$ cat config.mk
export PLATFORM = ihp-sg13g2
export DESIGN_NAME = ram_access_ctrl
export DESIGN_NICKNAME = d
export VERILOG_FILES = /design/src/rtl/ram_access_ctrl.sv
export SDC_FILE = /design/constraint.sdc
export NUM_CORES = 1
export LEC_CHECK = 0
export ABC_AREA = 1
export BUFFER_PORTS_ARGS = -buffer_cell sg13g2_buf_2
export CORE_ASPECT_RATIO = 1.75
export CORE_UTILIZATION = 47
export DETAILED_ROUTE_END_ITERATION = 10
export GPL_TIMING_DRIVEN = 0
export PLACE_DENSITY = 0.74
export SETUP_SLACK_MARGIN = 0.5
export SLEW_MARGIN = 15
export SYNTH_ARGS = -nofsm -noshare
export SYNTH_HDL_FRONTEND = slang
export SYNTH_SLANG_ARGS = --single-unit
$ cat constraint.sdc
create_clock -name clk -period 1.41 [get_ports clk]
set_clock_uncertainty 0.15 [all_clocks]
set_input_delay 0.141 -clock clk [delete_from_list [all_inputs] [get_ports clk]]
set_output_delay 0.141 -clock clk [all_outputs]
set_load 0.01 [all_outputs]
$ cat src/rtl/ram_access_ctrl.sv
// ram_access_ctrl
//
// Sits between a simple valid/ready request/response channel and a
// single-port synchronous RAM. Each request produces exactly one response.
// Four kinds of request are handled:
//   - read:           RAM read in the accept cycle. Data is captured one cycle
//                     later and returned in RSP.
//   - full write:     all strobes set. RAM write in the accept cycle, then RSP.
//   - partial write:  read-modify-write. The RAM is read in the accept cycle.
//                     The merged word is written in RMW_WR, then RSP.
//   - empty write:    no strobes set. No RAM access; go straight to RSP.
// Only one request is outstanding at a time. req_ready is high only in IDLE.
//
// Parameters
//   DW  data width in bits (multiple of 8)
//   AW  word-address width in bits
//
// Ports
//   clk        rising-edge clock
//   rstn       asynchronous active-low reset
//   req_valid  request present
//   req_ready  request accepted when req_valid && req_ready at a clk edge
//   req_we     1 = write, 0 = read
//   req_addr   word address
//   req_wdata  write data
//   req_wstrb  byte enables, one per data byte
//   rsp_valid  response present, held until rsp_ready
//   rsp_ready  response consumed when rsp_valid && rsp_ready at a clk edge
//   rsp_rdata  read data (zero for writes)
//   ram_wen    RAM write enable
//   ram_ren    RAM read enable
//   ram_addr   RAM address (zero when idle)
//   ram_wdata  RAM write data (zero when idle)
//   ram_rdata  RAM read data, valid the cycle after ram_ren

module ram_access_ctrl #(
    parameter int DW = 32,
    parameter int AW = 32
) (
    input  logic          clk,
    input  logic          rstn,
    input  logic          req_valid,
    output logic          req_ready,
    input  logic          req_we,
    input  logic [AW-1:0] req_addr,
    input  logic [DW-1:0] req_wdata,
    input  logic [DW/8-1:0] req_wstrb,
    output logic          rsp_valid,
    input  logic          rsp_ready,
    output logic [DW-1:0] rsp_rdata,
    output logic          ram_wen,
    output logic          ram_ren,
    output logic [AW-1:0] ram_addr,
    output logic [DW-1:0] ram_wdata,
    input  logic [DW-1:0] ram_rdata
);

    localparam int SW = DW / 8;

    typedef enum logic [1:0] {
        IDLE    = 2'd0,
        RD_DATA = 2'd1,
        RMW_WR  = 2'd2,
        RSP     = 2'd3
    } state_t;

    state_t state;
    state_t state_next;

    // Request fields kept for the write half of a read-modify-write
    logic [AW-1:0] lat_addr;
    logic [DW-1:0] lat_wdata;
    logic [SW-1:0] lat_wstrb;

    logic          full_strb;
    logic          zero_strb;

    // Raw FSM outputs, gated by rstn below
    logic          ready_raw;
    logic          valid_raw;
    logic          wen_raw;
    logic          ren_raw;
    logic [AW-1:0] addr_raw;
    logic [DW-1:0] wdata_raw;

    logic          load_latch;
    logic          load_rdata;
    logic          clear_rdata;

    // Byte-wise merge: strobed bytes come from new_data, the rest from old_data
    function automatic logic [DW-1:0] merge_bytes(
        input logic [DW-1:0] old_data,
        input logic [DW-1:0] new_data,
        input logic [SW-1:0] strb
    );
        logic [DW-1:0] merged;
        merged = old_data;
        for (int i = 0; i < SW; i++) begin
            if (strb[i]) begin
                merged[8*i +: 8] = new_data[8*i +: 8];
            end
        end
        return merged;
    endfunction

    assign full_strb = &req_wstrb;
    assign zero_strb = ~|req_wstrb;

    // State register
    always_ff @(posedge clk or negedge rstn) begin
        if (!rstn) begin
            state <= IDLE;
        end else begin
            state <= state_next;
        end
    end

    // Next-state and RAM/handshake controls
    always_comb begin
        state_next  = state;
        ready_raw   = 1'b0;
        valid_raw   = 1'b0;
        wen_raw     = 1'b0;
        ren_raw     = 1'b0;
        addr_raw    = '0;
        wdata_raw   = '0;
        load_latch  = 1'b0;
        load_rdata  = 1'b0;
        clear_rdata = 1'b0;

        case (state)
            IDLE: begin
                ready_raw = 1'b1;
                if (req_valid) begin
                    // Write responses carry zero data; clearing here covers all write kinds
                    clear_rdata = 1'b1;
                    if (!req_we) begin
                        ren_raw    = 1'b1;
                        addr_raw   = req_addr;
                        state_next = RD_DATA;
                    end else if (full_strb) begin
                        wen_raw    = 1'b1;
                        addr_raw   = req_addr;
                        wdata_raw  = req_wdata;
                        state_next = RSP;
                    end else if (zero_strb) begin
                        state_next = RSP;
                    end else begin
                        // Fetch the old word now; the merge happens in RMW_WR
                        ren_raw    = 1'b1;
                        addr_raw   = req_addr;
                        load_latch = 1'b1;
                        state_next = RMW_WR;
                    end
                end
            end

            RD_DATA: begin
                load_rdata = 1'b1;
                state_next = RSP;
            end

            RMW_WR: begin
                wen_raw    = 1'b1;
                addr_raw   = lat_addr;
                wdata_raw  = merge_bytes(ram_rdata, lat_wdata, lat_wstrb);
                state_next = RSP;
            end

            RSP: begin
                valid_raw = 1'b1;
                if (rsp_ready) begin
                    state_next = IDLE;
                end
            end

            default: begin
                state_next = IDLE;
            end
        endcase
    end

    // Request latch and response data register
    always_ff @(posedge clk or negedge rstn) begin
        if (!rstn) begin
            lat_addr  <= '0;
            lat_wdata <= '0;
            lat_wstrb <= '0;
            rsp_rdata <= '0;
        end else begin
            if (load_latch) begin
                lat_addr  <= req_addr;
                lat_wdata <= req_wdata;
                lat_wstrb <= req_wstrb;
            end
            if (load_rdata) begin
                rsp_rdata <= ram_rdata;
            end else if (clear_rdata) begin
                rsp_rdata <= '0;
            end
        end
    end

    // Outputs. The rstn gating kills an in-flight RAM access the moment
    // reset falls, without waiting for the asynchronous state change to
    // propagate. It also holds req_ready high throughout reset.
    assign req_ready = ready_raw | ~rstn;
    assign rsp_valid = valid_raw & rstn;
    assign ram_wen   = wen_raw & rstn;
    assign ram_ren   = ren_raw & rstn;
    assign ram_addr  = rstn ? addr_raw  : '0;
    assign ram_wdata = rstn ? wdata_raw : '0;

endmodule

== Word-level counts from Yosys, hierarchy flattened ==
Cells that the tools add are included.
Storage, ports and cells
  flip-flop bits (word level): 102
  bits of input ports: 105
  word-level logic and storage cells: 61
Cells by class
  equal/unequal tests: 5
  mux-type cells: 40
  bitwise gates (word level): 5
  reductions and logical operators: 6
Operator list (count)
  32-bit 2-to-1 mux: 11
  32-bit one-hot mux with 2 select lines: 2
  8-bit 2-to-1 mux: 4
  1-bit 2-to-1 mux: 18
  2-bit 2-to-1 mux: 3
  2-bit one-hot mux with 3 select lines: 1
  2-bit == test, second input constant: 2
  2-bit inequality test, second input constant: 2
  4-bit AND reduction: 1
  4-bit OR reduction: 1
  1-bit AND: 3
  2-bit by 1-bit == test with 1-bit output, second input constant: 1
  2-bit zero test: 1
  1-bit one-hot mux with 2 select lines: 1
  2-bit AND reduction: 1
  2-bit nonzero test: 1
  2-bit OR reduction: 1
  1-bit inverter: 1
  1-bit bitwise OR: 1

== Logic depth before layout (Yosys ltp) ==
Gate-level depths: netlist of the first run.
  word-level depth: 7
  depth in mapped cells: 10
  mapped depth without buffers: 6

== Least setup slack after synthesis of the first run ==
OpenSTA, ideal clock, no wires.
  kind: reg2out
  start: reg state[0]
  end: out ram_wen
  arrival time: 872 ps
  setup slack: 247 ps
  stages on the path, launching flop included: 9
  buffers on the path: 3
  path through: dfrbpq_1 > buf_4 > nor3_2 > buf_8 > inv_4 > nor2_2 > buf_8 > inv_2 > a21oi_1
On the way
  word-level cells in the longest chain between the ends: 3
  elaborated cells on any way between the ends: 4
  classes of those cells: eq/ne: 1; mux: 1; bitwise: 1; reduce/logical: 1
RTL lines
  start, declared: RTL line 67  | state_t state;
  start signal, assigned: RTL line 114  | state <= state_next;
  2-bit == test / 2-bit zero test (equally long branches): RTL line 131  | case (state)
  1-bit one-hot mux with 2 select lines *: RTL line 131
  1-bit AND *: RTL line 209  | assign ram_wen = wen_raw & rstn;
  end, declared: RTL line 51  | output logic ram_wen,
Every way passes the cells marked *; elsewhere a longest branch is shown, timed or not.

== Final worst setup path of the first run ==
  start: reg state[1]
  end: out ram_wdata[1]
On the way
  word-level cells in the longest chain between the ends: 3
  elaborated cells on any way between the ends: 4
  classes of those cells: eq/ne: 1; mux: 2; reduce/logical: 1
RTL lines
  2-bit == test / 2-bit zero test (equally long branches): RTL line 131
  32-bit one-hot mux with 2 select lines *: RTL line 131
  32-bit 2-to-1 mux *: RTL line 212  | assign ram_wdata = rstn ? wdata_raw : '0;
  end, declared: RTL line 54  | output logic [DW-1:0] ram_wdata,
Marked as above.

==> metrics.md, run 1 <==
| Metric | Value |
|---|---|
| Status | complete, but fails checks |
| Failing checks | fanout limit, setup timing |
| Vias per cell | 6.382 |
| Commonest cells after routing, fill and taps aside | 229 x buf_2, 148 x nand2_1, 103 x dlygate4sd3_1, 97 x o21ai_1, 96 x dfrbpq_1 |
| Routability Congestion | 0.5694 |
| Minimum clock period | 1821 ps |
| Setup ws final | -410.7 ps |
| Die Area | 0.03518 mm2 |
| IO Port Bufs | 204 |
| Slew margin rel. | 0.9008 |
| CP Depth | 12 |
| Layout Nets | 1274 |
| Placed cell area | 0.01329 mm2 |
| GRT Resource Usage Total | 0.1415 |
| Hold path depth | 2 |
| Multi-input gate area | 0.004601 mm2 |
| Initial core utilization | 0.4821 |
| Simple-Gate Fraction of Synth Area | 0.2666 |
| Cell count after synthesis | 735 |
| Pin count of the biggest net entering global routing | 17 |
| FILL cells | 851 |
| Final period utilization | 1.291 |
| CP Cell Sequence | buf_8 -> nor3_2 -> buf_8 -> buf_16 -> inv_8 -> nor2_2 -> buf_8 -> buf_1 -> buf_8 -> nand2_2 -> a21oi_2 -> buf_2 |
| FF/Latch Area | 0.005008 mm2 |
| Tapcells | 0 |
| Slew at the pin closest to its max-slew limit | 248.7 ps |
| Cell Area, Synth | 0.01078 mm2 |
| Syn avg cell area | 14.67 um2 |
| Endpoints failing setup | 158 |
| Largest family of logic cells by synthesized area | simple AND/OR/NAND/NOR gates |
| HP Class | reg -> reg |
| Non-Filler Instances | 1177 |
| Max Slew Vio Count | 0 |
| Drt first pass iters | 5 |
| Fin util | 0.7891 |
| Vias in the first global route | 7040 |
| Max Buffers Root-to-Sink | 2 |
| Worst path max stage delay | 180 ps |
| Area leader, netlist | dfrbpq_1 |
| CP max FO | 4 |
| #FFs+latches synth | 102 |
| CTS buffer count | 17 |
| Worst Path Arrival | 1530 ps |
| Setup TNS | -41090 ps |
| Lkg Pwr | 504.8 nW |
| Most used cell, CP | buf_8 |
| Synth area leaders | dfrbpq_1 46%, nand2_1 11%, o21ai_1 8.2% |
| Worst-path clk slew | 30 ps |
| PD cells | 755.7 mW/mm2 |
| RSZ-0062 raised after global routing | yes |
| Maxcap violations | 0 |
| Max-fanout violation count | 1 |
| Gr ovfl total | 0 |
| Fmax | 549.2 MHz |
| CORE AREA | 0.02236 mm2 |
| Peak VDD IR | 14.85 mV |
| Post-synthesis xor/xnor area fraction | 0 |
| Chip Width | 149.5 um |
| Worst skew pair latency | 300 ps |
| Yosys top cell area share | 0.4636 |
| Worst EP required | 1120 ps |
| DR vias | 7512 |
| Diode count | 0 |
| Fin area | 0.01765 mm2 |
| Worst setup path category | reg -> out |
| Initial DRC Count | 721 |
| WL/cell | 31.82 um |
| Buf/Inv on CP | 8 |
| Detailed-route DRC error count | 0 |
| Ys Warns | 1 |
| Worst Setup Start Kind | register |
| Final HPWL DP | 24180 um |
| Post-synthesis compound-gate area fraction | 0.1527 |
| Slowest CP cell | dfrbpq_2 |
| Share of layout cells above drive strength 1 | 0.3789 |
| Final hold vios | 0 |
| Io pins | 205 |
| Final ANT Viol Nets | 0 |
| Root buffer cell | buf_8 |
| Seq/Total Area, Yosys | 0.4636 |
| Leading cell type in the layout, fill and taps excluded | buf_2 |
| Die H | 235.3 um |
| Crit. End Element | output port |
| Initial antenna violation count | 0 |
| Area growth, synth to finish | 63.69% |
| CTS tree | built |
| Crit-path leading delay family | buffers and inverters |
| Placed insts | 1014 |
| Number of library cell types mapped by synthesis | 22 |
| FP Rows | 52 |
| Mux contribution to synthesized area | 0 |
| H-tree Lvls | 4 |
| R2R cell count | 18 |
| Sinks on Clock Net | 102 |
| Synthesized net count | 840 |
| Post-Route WL | 37450 um |
| First-pass GRT wire length | 54780 um |
==> kinds of logic after synthesis <==
group,Yosys count
AND/OR/NAND/NOR,324
buffers and inverters,145
AO/OA/AOI/OAI,164
flip-flops,102
==> state kept, by name (all words and copies together) (netlist names) <==
signal / cells
state: 2
rsp_rdata: 32
lat_wdata: 32
lat_addr: 32
lat_wstrb: 4
==> layer usage <==
metal	share of wire	wire length [um]	track usage	vias to the layer above
Metal1	-	-	-	3403
Metal2	0.54	20210	0.4021	3554
Metal3	0.37	14020	0.1802	528
Metal4	0.083	3095	0.007291	27
Metal5	0.0032	120	0	-
==> synth_stat cells <==
cell type / count
o21ai_1: 97
nand3_1: 38
nor3_2: 2
buf_2: 17
nand4_1: 68
nor2_2: 1
nand2b_1: 1
dfrbpq_1: 102
buf_16: 3
a21oi_1: 38
nor2b_1: 2
inv_2: 2
buf_4: 16
buf_1: 26
nor2_1: 4
nand2_2: 49
buf_8: 5
a21oi_2: 29
nor3_1: 1
inv_1: 75
inv_4: 1
nand2_1: 158
==> power by group <==
| group | internal (mW) | switching, mW |
|---|---|---|
| Clock | 1.72 | 0.935 |
| Combinational | 2.14 | 2.19 |
| Sequential | 5.82 | 0.532 |
==> area by class of cell <==
type | count | share of cell area
plain buffers | 67 | 0.07157
repair buffers | 415 | 0.3122
flip-flops and latches | 102 | 0.2838
multi-input cells | 488 | 0.2608
clock buffers | 17 | 0.04247
inverters | 78 | 0.02612
clock inverters | 10 | 0.003085
==> metrics by stage <==
| stage | hold WS [ps] | worst slack (ps) | total power [mW] |
|---|---|---|---|
| after global placement | 123.4 | -1248 | 9.203 |
| after global routing | 145.2 | -475.0 | 13.85 |
| after floorplan | 88.01 | 263.7 | 8.016 |
| final | 135.1 | -410.7 | 13.33 |
| after CTS | 123.6 | -305.8 | 12.97 |
| after detailed placement | 127.9 | -879.8 | 9.431 |
==> worst min-delay path, stage by stage (launching register included) <==
cell and delay, ps:
dfrbpq_1 180, nand2_2 40, nand2_1 30
==> path summary, 6_finish.rpt <==
kind	from	end	slack (ps)
setup / recovery	state[1]	ram_wdata[1]	-410
hold / removal	lat_addr[7]	lat_addr[7]	140
setup reg to reg	state[1]	rsp_rdata[12]	-400
hold reg to reg	lat_addr[7]	lat_addr[7]	140
max in group asynchronous	rstn	rsp_rdata[15]	480
min in group asynchronous	rstn	lat_wstrb[3]	210
==> timing repair <==
action / 4_1_cts / 5_1_grt
hold endpoints to repair: 102 / 0
setup buffers: 28 / 5
endpoints found under the setup margin: 203 / 224
pin swaps: 56 / 11
hold buffers: 103 / 0
gates resized for setup: 182 / 26
(Power assumes the default switching activity.)
==> inputs of run 2 (changes only) <==
--- a/config.mk
+++ b/config.mk
@@ -6,12 +6,12 @@
 export NUM_CORES = 1
 export LEC_CHECK = 0
 export ABC_AREA = 1
-export BUFFER_PORTS_ARGS = -buffer_cell sg13g2_buf_2
 export CORE_ASPECT_RATIO = 1.75
 export CORE_UTILIZATION = 47
 export DETAILED_ROUTE_END_ITERATION = 10
+export DONT_BUFFER_PORTS = 1
 export GPL_TIMING_DRIVEN = 0
-export PLACE_DENSITY = 0.74
+export PLACE_DENSITY = 0.64
 export SETUP_SLACK_MARGIN = 0.5
 export SLEW_MARGIN = 15
 export SYNTH_ARGS = -nofsm -noshare
==> metrics.md, run 2 (synthesis gave the netlist of run 1 again) <==
| Metric | Value |
|---|---|
| Crit. End Element | output port |
| Leading cell type in the layout, fill and taps excluded | nand2_1 |
| Layout Nets | 1049 (-18%) |
| Initial antenna violation count | 0 (unchanged) |
| FP Rows | 52 (unchanged) |
| Fin area | 0.01515 mm2 (-14%) |
| Max Buffers Root-to-Sink | 2 (unchanged) |
| Lkg Pwr | 606.7 nW (+20%) |
| Detailed-route DRC error count | 0 (unchanged) |
| Chip Width | 149.5 um (unchanged) |
| Placed insts | 789 (-22%) |
| Worst Setup Start Kind | register |
| HP Class | in -> async |
| Die H | 235.3 um (unchanged) |
| Io pins | 205 (unchanged) |
| Vias per cell | 6.447 (+1.0%) |
| Share of layout cells above drive strength 1 | 0.2279 (-0.1510) |
| Vias in the first global route | 5965 (-15%) |
| Worst setup path category | reg -> out |
| Initial DRC Count | 480 (-33%) |
| DR vias | 6138 (-18%) |
| Fin util | 0.6775 (-0.1117) |
| Peak VDD IR | 12.39 mV (-17%) |
| Routability Congestion | 0.5655 (-0.68%) |
| Diode count | 0 (unchanged) |
| Hold-fix buffers, CTS | 103 (unchanged) |
| Max Slew Vio Count | 0 (unchanged) |
| CTS buffer count | 17 (unchanged) |
| Endpoints failing setup | 128 (-19%) |
| Final HPWL DP | 22320 um (-7.7%) |
| Slew at the pin closest to its max-slew limit | 294.3 ps (+45.65 ps) |
| Post-Route WL | 32250 um (-14%) |
| Initial core utilization | 0.4821 (unchanged) |
| Largest registers | lat_addr (32), lat_wdata (32), rsp_rdata (32) |
| CP max FO | 8 (+4) |
| CP Cell Sequence | buf_8 -> nor3_2 -> buf_8 -> buf_16 -> inv_4 -> nor2_2 -> buf_8 -> buf_16 -> buf_16 -> nand2_2 -> a21oi_2 |
| Die Area | 0.03518 mm2 (unchanged) |
| Non-Filler Instances | 952 (-19%) |
| Total power | 12.34 mW (-7.4%) |
| RSZ-0062 raised after global routing | yes |
| First-pass GRT wire length | 46220 um (-16%) |
| CTS tree | built |
| Fmax | 604.5 MHz (+10%) |
| Tapcells | 0 (unchanged) |
| Minimum clock period | 1654 ps (-166.5 ps) |
| Pin count of the biggest net entering global routing | 104 (+87) |
| Setup TNS | -17240 ps (+23850 ps) |
| Worst-path clk slew | 30 ps (about the same) |
| Final hold vios | 102 (+102) |
| Slew margin rel. | 0.8826 (-0.01821) |
| Setup ws final | -244.2 ps (+166.5 ps) |
| WL/cell | 33.87 um (+6.5%) |
| Worst Path Arrival | 1360 ps (-170 ps) |
| Pre-CTS WS | -465.4 ps (+414.4 ps) |
| Drt first pass iters | 5 (unchanged) |
| Max-fanout violation count | 1 (unchanged) |
| Worst path max stage delay | 190 ps (about the same) |
| Root buffer cell | buf_8 |
| Gr ovfl total | 0 (unchanged) |
| Status | complete, but fails checks |
| PD cells | 814.8 mW/mm2 (+7.8%) |
| Commonest cells after routing, fill and taps aside | 146 x nand2_1, 103 x dlygate4sd3_1, 100 x dfrbpq_1, 97 x o21ai_1, 84 x inv_1 |
| Final period utilization | 1.173 (-0.1181) |
| Worst EP required | 1120 ps (about the same) |
| Placed cell area | 0.01129 mm2 (-15%) |
| Hold slack final | -198.6 ps (-333.7 ps) |
| CORE AREA | 0.02236 mm2 (unchanged) |
| Final ANT Viol Nets | 0 (unchanged) |
| Worst skew pair latency | 300 ps (about the same) |
| Maxcap violations | 0 (unchanged) |
| IO Port Bufs | 0 (-100%) |
| H-tree Lvls | 4 (unchanged) |
| GRT Resource Usage Total | 0.1199 (-0.02158) |
| Area growth, synth to finish | 40.53% |
| Sinks on Clock Net | 102 (unchanged) |
| Failing checks | hold timing, fanout limit, setup timing |
| Slowest CP cell | dfrbpq_2 |
-- run 2: cell types whose count changed in the layout (fill, tap and decap cells not counted), moves of 2 or more --
cell / previous run / this run
buf_16: 46 / 33
buf_2: 229 / 18
buf_4: 22 / 15
buf_8: 39 / 44
dfrbpq_1: 96 / 100
dfrbpq_2: 6 / 2
nand2_1: 148 / 146
nand2_2: 59 / 61
-- run 2: critical path: cells and delay by family, from the launching register on --
kind,cells,cell delay (ps)
AND/OR/NAND/NOR,3,230
flip-flops,1,190
AO/OA/AOI/OAI,1,110
buffers and inverters,7,520
-- run 2: routing by layer --
metal   wire length [um]  vias to the layer above  GRT usage
Metal3             13040                      224     0.1689
Metal5                 0                        -          0
Metal4              1395                        0   0.004093
Metal2             17810                     2953     0.3225
Metal1                 -                     2961          -
-- run 2: layout make-up --
class / instances / area, um2
clock inverters: 10 / 54.43
clock buffers: 17 / 749.3
fillers: 1029 / 7212
flip-flops and latches: 102 / 5000
repair buffers: 190 / 3181
plain buffers: 67 / 1110
inverters: 78 / 450.0
multi-input cells: 488 / 4603
-- run 2: power breakdown --
group          switching, mW  total [mW]  internal (mW)
Sequential             0.653        6.46           5.81
Clock                  0.921        2.64           1.72
Combinational           1.68        3.24           1.56
Total                   3.25        12.3           9.09
-- run 2: final timing paths --
kind | from | endpoint | slack (ps) | cells past startpoint
setup / recovery | state[1] | ram_wdata[25] | -240 | 11
hold reg to reg | lat_addr[23] | lat_addr[23] | 130 | 2
max in group asynchronous | rstn | lat_wdata[31] | 1190 | 0
setup reg to reg | state[1] | lat_addr[14] | -130 | 11
min in group clk | req_wstrb[1] | state[0] | 50 | 5
hold / removal | rstn | lat_addr[9] | -200 | 0
-- run 2: repair_timing --
action	CTS	global route
gates resized for setup	114	39
setup buffers	20	9
pin swaps	19	16
cloned	0	0
setup endpoints to repair	170	170
hold endpoints to repair	204	102
==> inputs of run 3 (changes only) <==
--- a/config.mk
+++ b/config.mk
@@ -12,7 +12,6 @@
 export DONT_BUFFER_PORTS = 1
 export GPL_TIMING_DRIVEN = 0
 export PLACE_DENSITY = 0.64
-export SETUP_SLACK_MARGIN = 0.5
 export SLEW_MARGIN = 15
 export SYNTH_ARGS = -nofsm -noshare
 export SYNTH_HDL_FRONTEND = slang
==> metrics.md, run 3 (synthesis gave the netlist of run 1 again) <==
| Metric | Value |
|---|---|
| Status | complete, but fails checks |
| Failing checks | fanout limit, setup timing |
| IO Port Bufs | 0 (unchanged) |
| Commonest cells after routing, fill and taps aside | 151 x nand2_1, 106 x dlygate4sd3_1, 100 x dfrbpq_1, 97 x o21ai_1, 82 x inv_1 |
| Drt first pass iters | 4 (-1) |
| Lkg Pwr | 610.6 nW (+0.65%) |
| CP Depth | 7 (-4) |
| Slew at the pin closest to its max-slew limit | 250.9 ps (-43.37 ps) |
| First-pass GRT wire length | 46450 um (+0.50%) |
| Worst path max stage delay | 220 ps (+30 ps) |
| Final hold vios | 0 (-100%) |
| RSZ-0062 raised after global routing | yes |
| Max Buffers Root-to-Sink | 2 (unchanged) |
| Area growth, synth to finish | 38.75% |
| CP max FO | 8 (unchanged) |
| Minimum clock period | 1566 ps (-88.67 ps) |
| GRT Resource Usage Total | 0.1201 (+0.0001990) |
| Vias per cell | 6.424 (-0.37%) |
| Final HPWL DP | 22610 um (+1.3%) |
| Placed cell area | 0.01119 mm2 (-0.82%) |
| Sinks on Clock Net | 102 (unchanged) |
| Maxcap violations | 0 (unchanged) |
| Worst Path Arrival | 1270 ps (-90 ps) |
| Chip Width | 149.5 um (unchanged) |
| Layout Nets | 1050 (+0.095%) |
| Max-fanout violation count | 3 (+2) |
| Share of layout cells above drive strength 1 | 0.2256 (-0.002338) |
| Fmax | 638.8 MHz (+5.7%) |
| Worst skew pair latency | 290 ps (about the same) |
| Worst Setup Start Kind | register |
| Hold path depth | 6 |
| R2R cell count | 13 (+2) |
| Post-Route WL | 32120 um (-0.38%) |
| Hold slack final | 88.94 ps (+287.6 ps) |
| Most used cell, CP | buf_8 |
| Root buffer cell | buf_8 |
| Crit-path leading delay family | buffers and inverters |
| FILL cells | 1039 (+0.97%) |
| Die H | 235.3 um (unchanged) |
| Detailed-route DRC error count | 0 (unchanged) |
| Fin area | 0.01496 mm2 (-1.3%) |
| Pin count of the biggest net entering global routing | 104 (unchanged) |
| Setup ws final | -155.5 ps (+88.67 ps) |
| Gr ovfl total | 0 (unchanged) |
| Fin util | 0.6689 (-0.008601) |
| Worst EP required | 1120 ps (about the same) |
| Routability Congestion | 0.5686 (+0.55%) |
| Slowest CP cell | o21ai_1 |
| Peak VDD IR | 9.834 mV (-21%) |
| CORE AREA | 0.02236 mm2 (unchanged) |
| Initial DRC Count | 412 (-14%) |
| Final period utilization | 1.110 (-0.06289) |
| FP Rows | 52 (unchanged) |
| HP Class | in -> reg |
| Diode count | 0 (unchanged) |
| Worst setup path category | reg -> out |
| Buf/Inv on CP | 4 (-3) |
| Vias in the first global route | 5875 (-1.5%) |
| Max Slew Vio Count | 0 (unchanged) |
| Crit. End Element | output port |
| FF/Latch Area | 0.005000 mm2 (unchanged) |
| Worst-path clk slew | 30 ps (about the same) |
| Multi-input gate area | 0.004598 mm2 (-0.12%) |
| Tapcells | 0 (unchanged) |
| Initial core utilization | 0.4821 (unchanged) |
| Final ANT Viol Nets | 0 (unchanged) |
| Endpoints failing setup | 112 (-13%) |
| CTS tree | built |
| Slew margin rel. | 0.8999 (+0.01730) |
| Die Area | 0.03518 mm2 (unchanged) |
| DR vias | 6122 (-0.26%) |
| WL/cell | 33.71 um (-0.48%) |
| CTS buffer count | 17 (unchanged) |
| CP Cell Sequence | nor3_2 -> buf_8 -> nand3_1 -> buf_4 -> buf_8 -> buf_16 -> o21ai_1 |
| Initial antenna violation count | 0 (unchanged) |
| PD cells | 810.2 mW/mm2 (-0.56%) |
| H-tree Lvls | 4 (unchanged) |
| Leading cell type in the layout, fill and taps excluded | nand2_1 |
| Io pins | 205 (unchanged) |
| Largest registers | lat_addr (32), lat_wdata (32), rsp_rdata (32) |
[run 3: cell types whose count changed in the layout (fill, tap and decap cells not counted), moves of 2 or more]
cell           previous run  this run
dlygate4sd3_1           103       106
buf_2                    18        27
inv_2                     1         3
a21oi_1                  32        29
buf_8                    44        33
nand2_1                 146       151
nand2_2                  61        56
inv_1                    84        82
buf_4                    15        18
buf_16                   33        31
a21oi_2                  35        38
[run 3: final timing paths]
path / slack (ps) / to / startpoint
max: -160 / ram_addr[26] / state[1]
min reg2reg: 140 / lat_addr[23] / lat_addr[23]
max in group asynchronous: 120 / lat_addr[4] / rstn
min in group asynchronous: 370 / lat_addr[13] / rstn
max reg2reg: -110 / lat_addr[14] / state[1]
min: 90 / lat_wstrb[0] / req_we
[run 3: power breakdown]
part           switching [mW]  internal [mW]
clock                   0.905           1.72
sequential              0.649           5.81
combinational            1.68           1.35
[run 3: cell type report]
| type | instances | area share |
|---|---|---|
| clock inverter | 10 | 0.003639 |
| buffer | 64 | 0.06223 |
| inverter | 78 | 0.02984 |
| timing repair buffer | 194 | 0.2124 |
| multi-input combinational | 488 | 0.3074 |
| sequential | 102 | 0.3343 |
| clock buffer | 17 | 0.05010 |
[run 3: metrics by stage]
stage | std cells | setup TNS [ps] | setup WS [ps] | total power, mW
3_3_place_gp | 735 | 0 | 31.95 | 8.537
2_1_floorplan | 735 | 0 | 246.8 | 7.945
5_1_grt | 953 | -16130 | -226.7 | 12.65
6_report | 953 | -8040 | -155.5 | 12.12
4_1_cts | 938 | -12850 | -256.1 | 11.74
3_5_place_dp | 792 | -34060 | -521.6 | 8.800
[run 3: worst reg2reg max path: cells and delay by family (launching register included)]
family | cells | stage delay [ps]
DFF | 1 | 190
buffers and inverters | 9 | 780
and+or+nand+nor | 4 | 300
[run 3: routing by layer]
metal	wire (um)	share of wire	vias up	GRT usage
Metal2	17260	0.54	2899	0.3231
Metal3	13050	0.41	253	0.1699
Metal4	1816	0.057	0	0.003070
Metal5	0	0	-	0
Metal1	-	-	2970	-
[run 3: repair_timing]
item	4_1_cts	5_1_grt
pin swaps	8	10
setup endpoints to repair	136	145
setup buffers	17	12
hold buffers	104	4
gates resized for setup	75	65
hold endpoints to repair	204	60
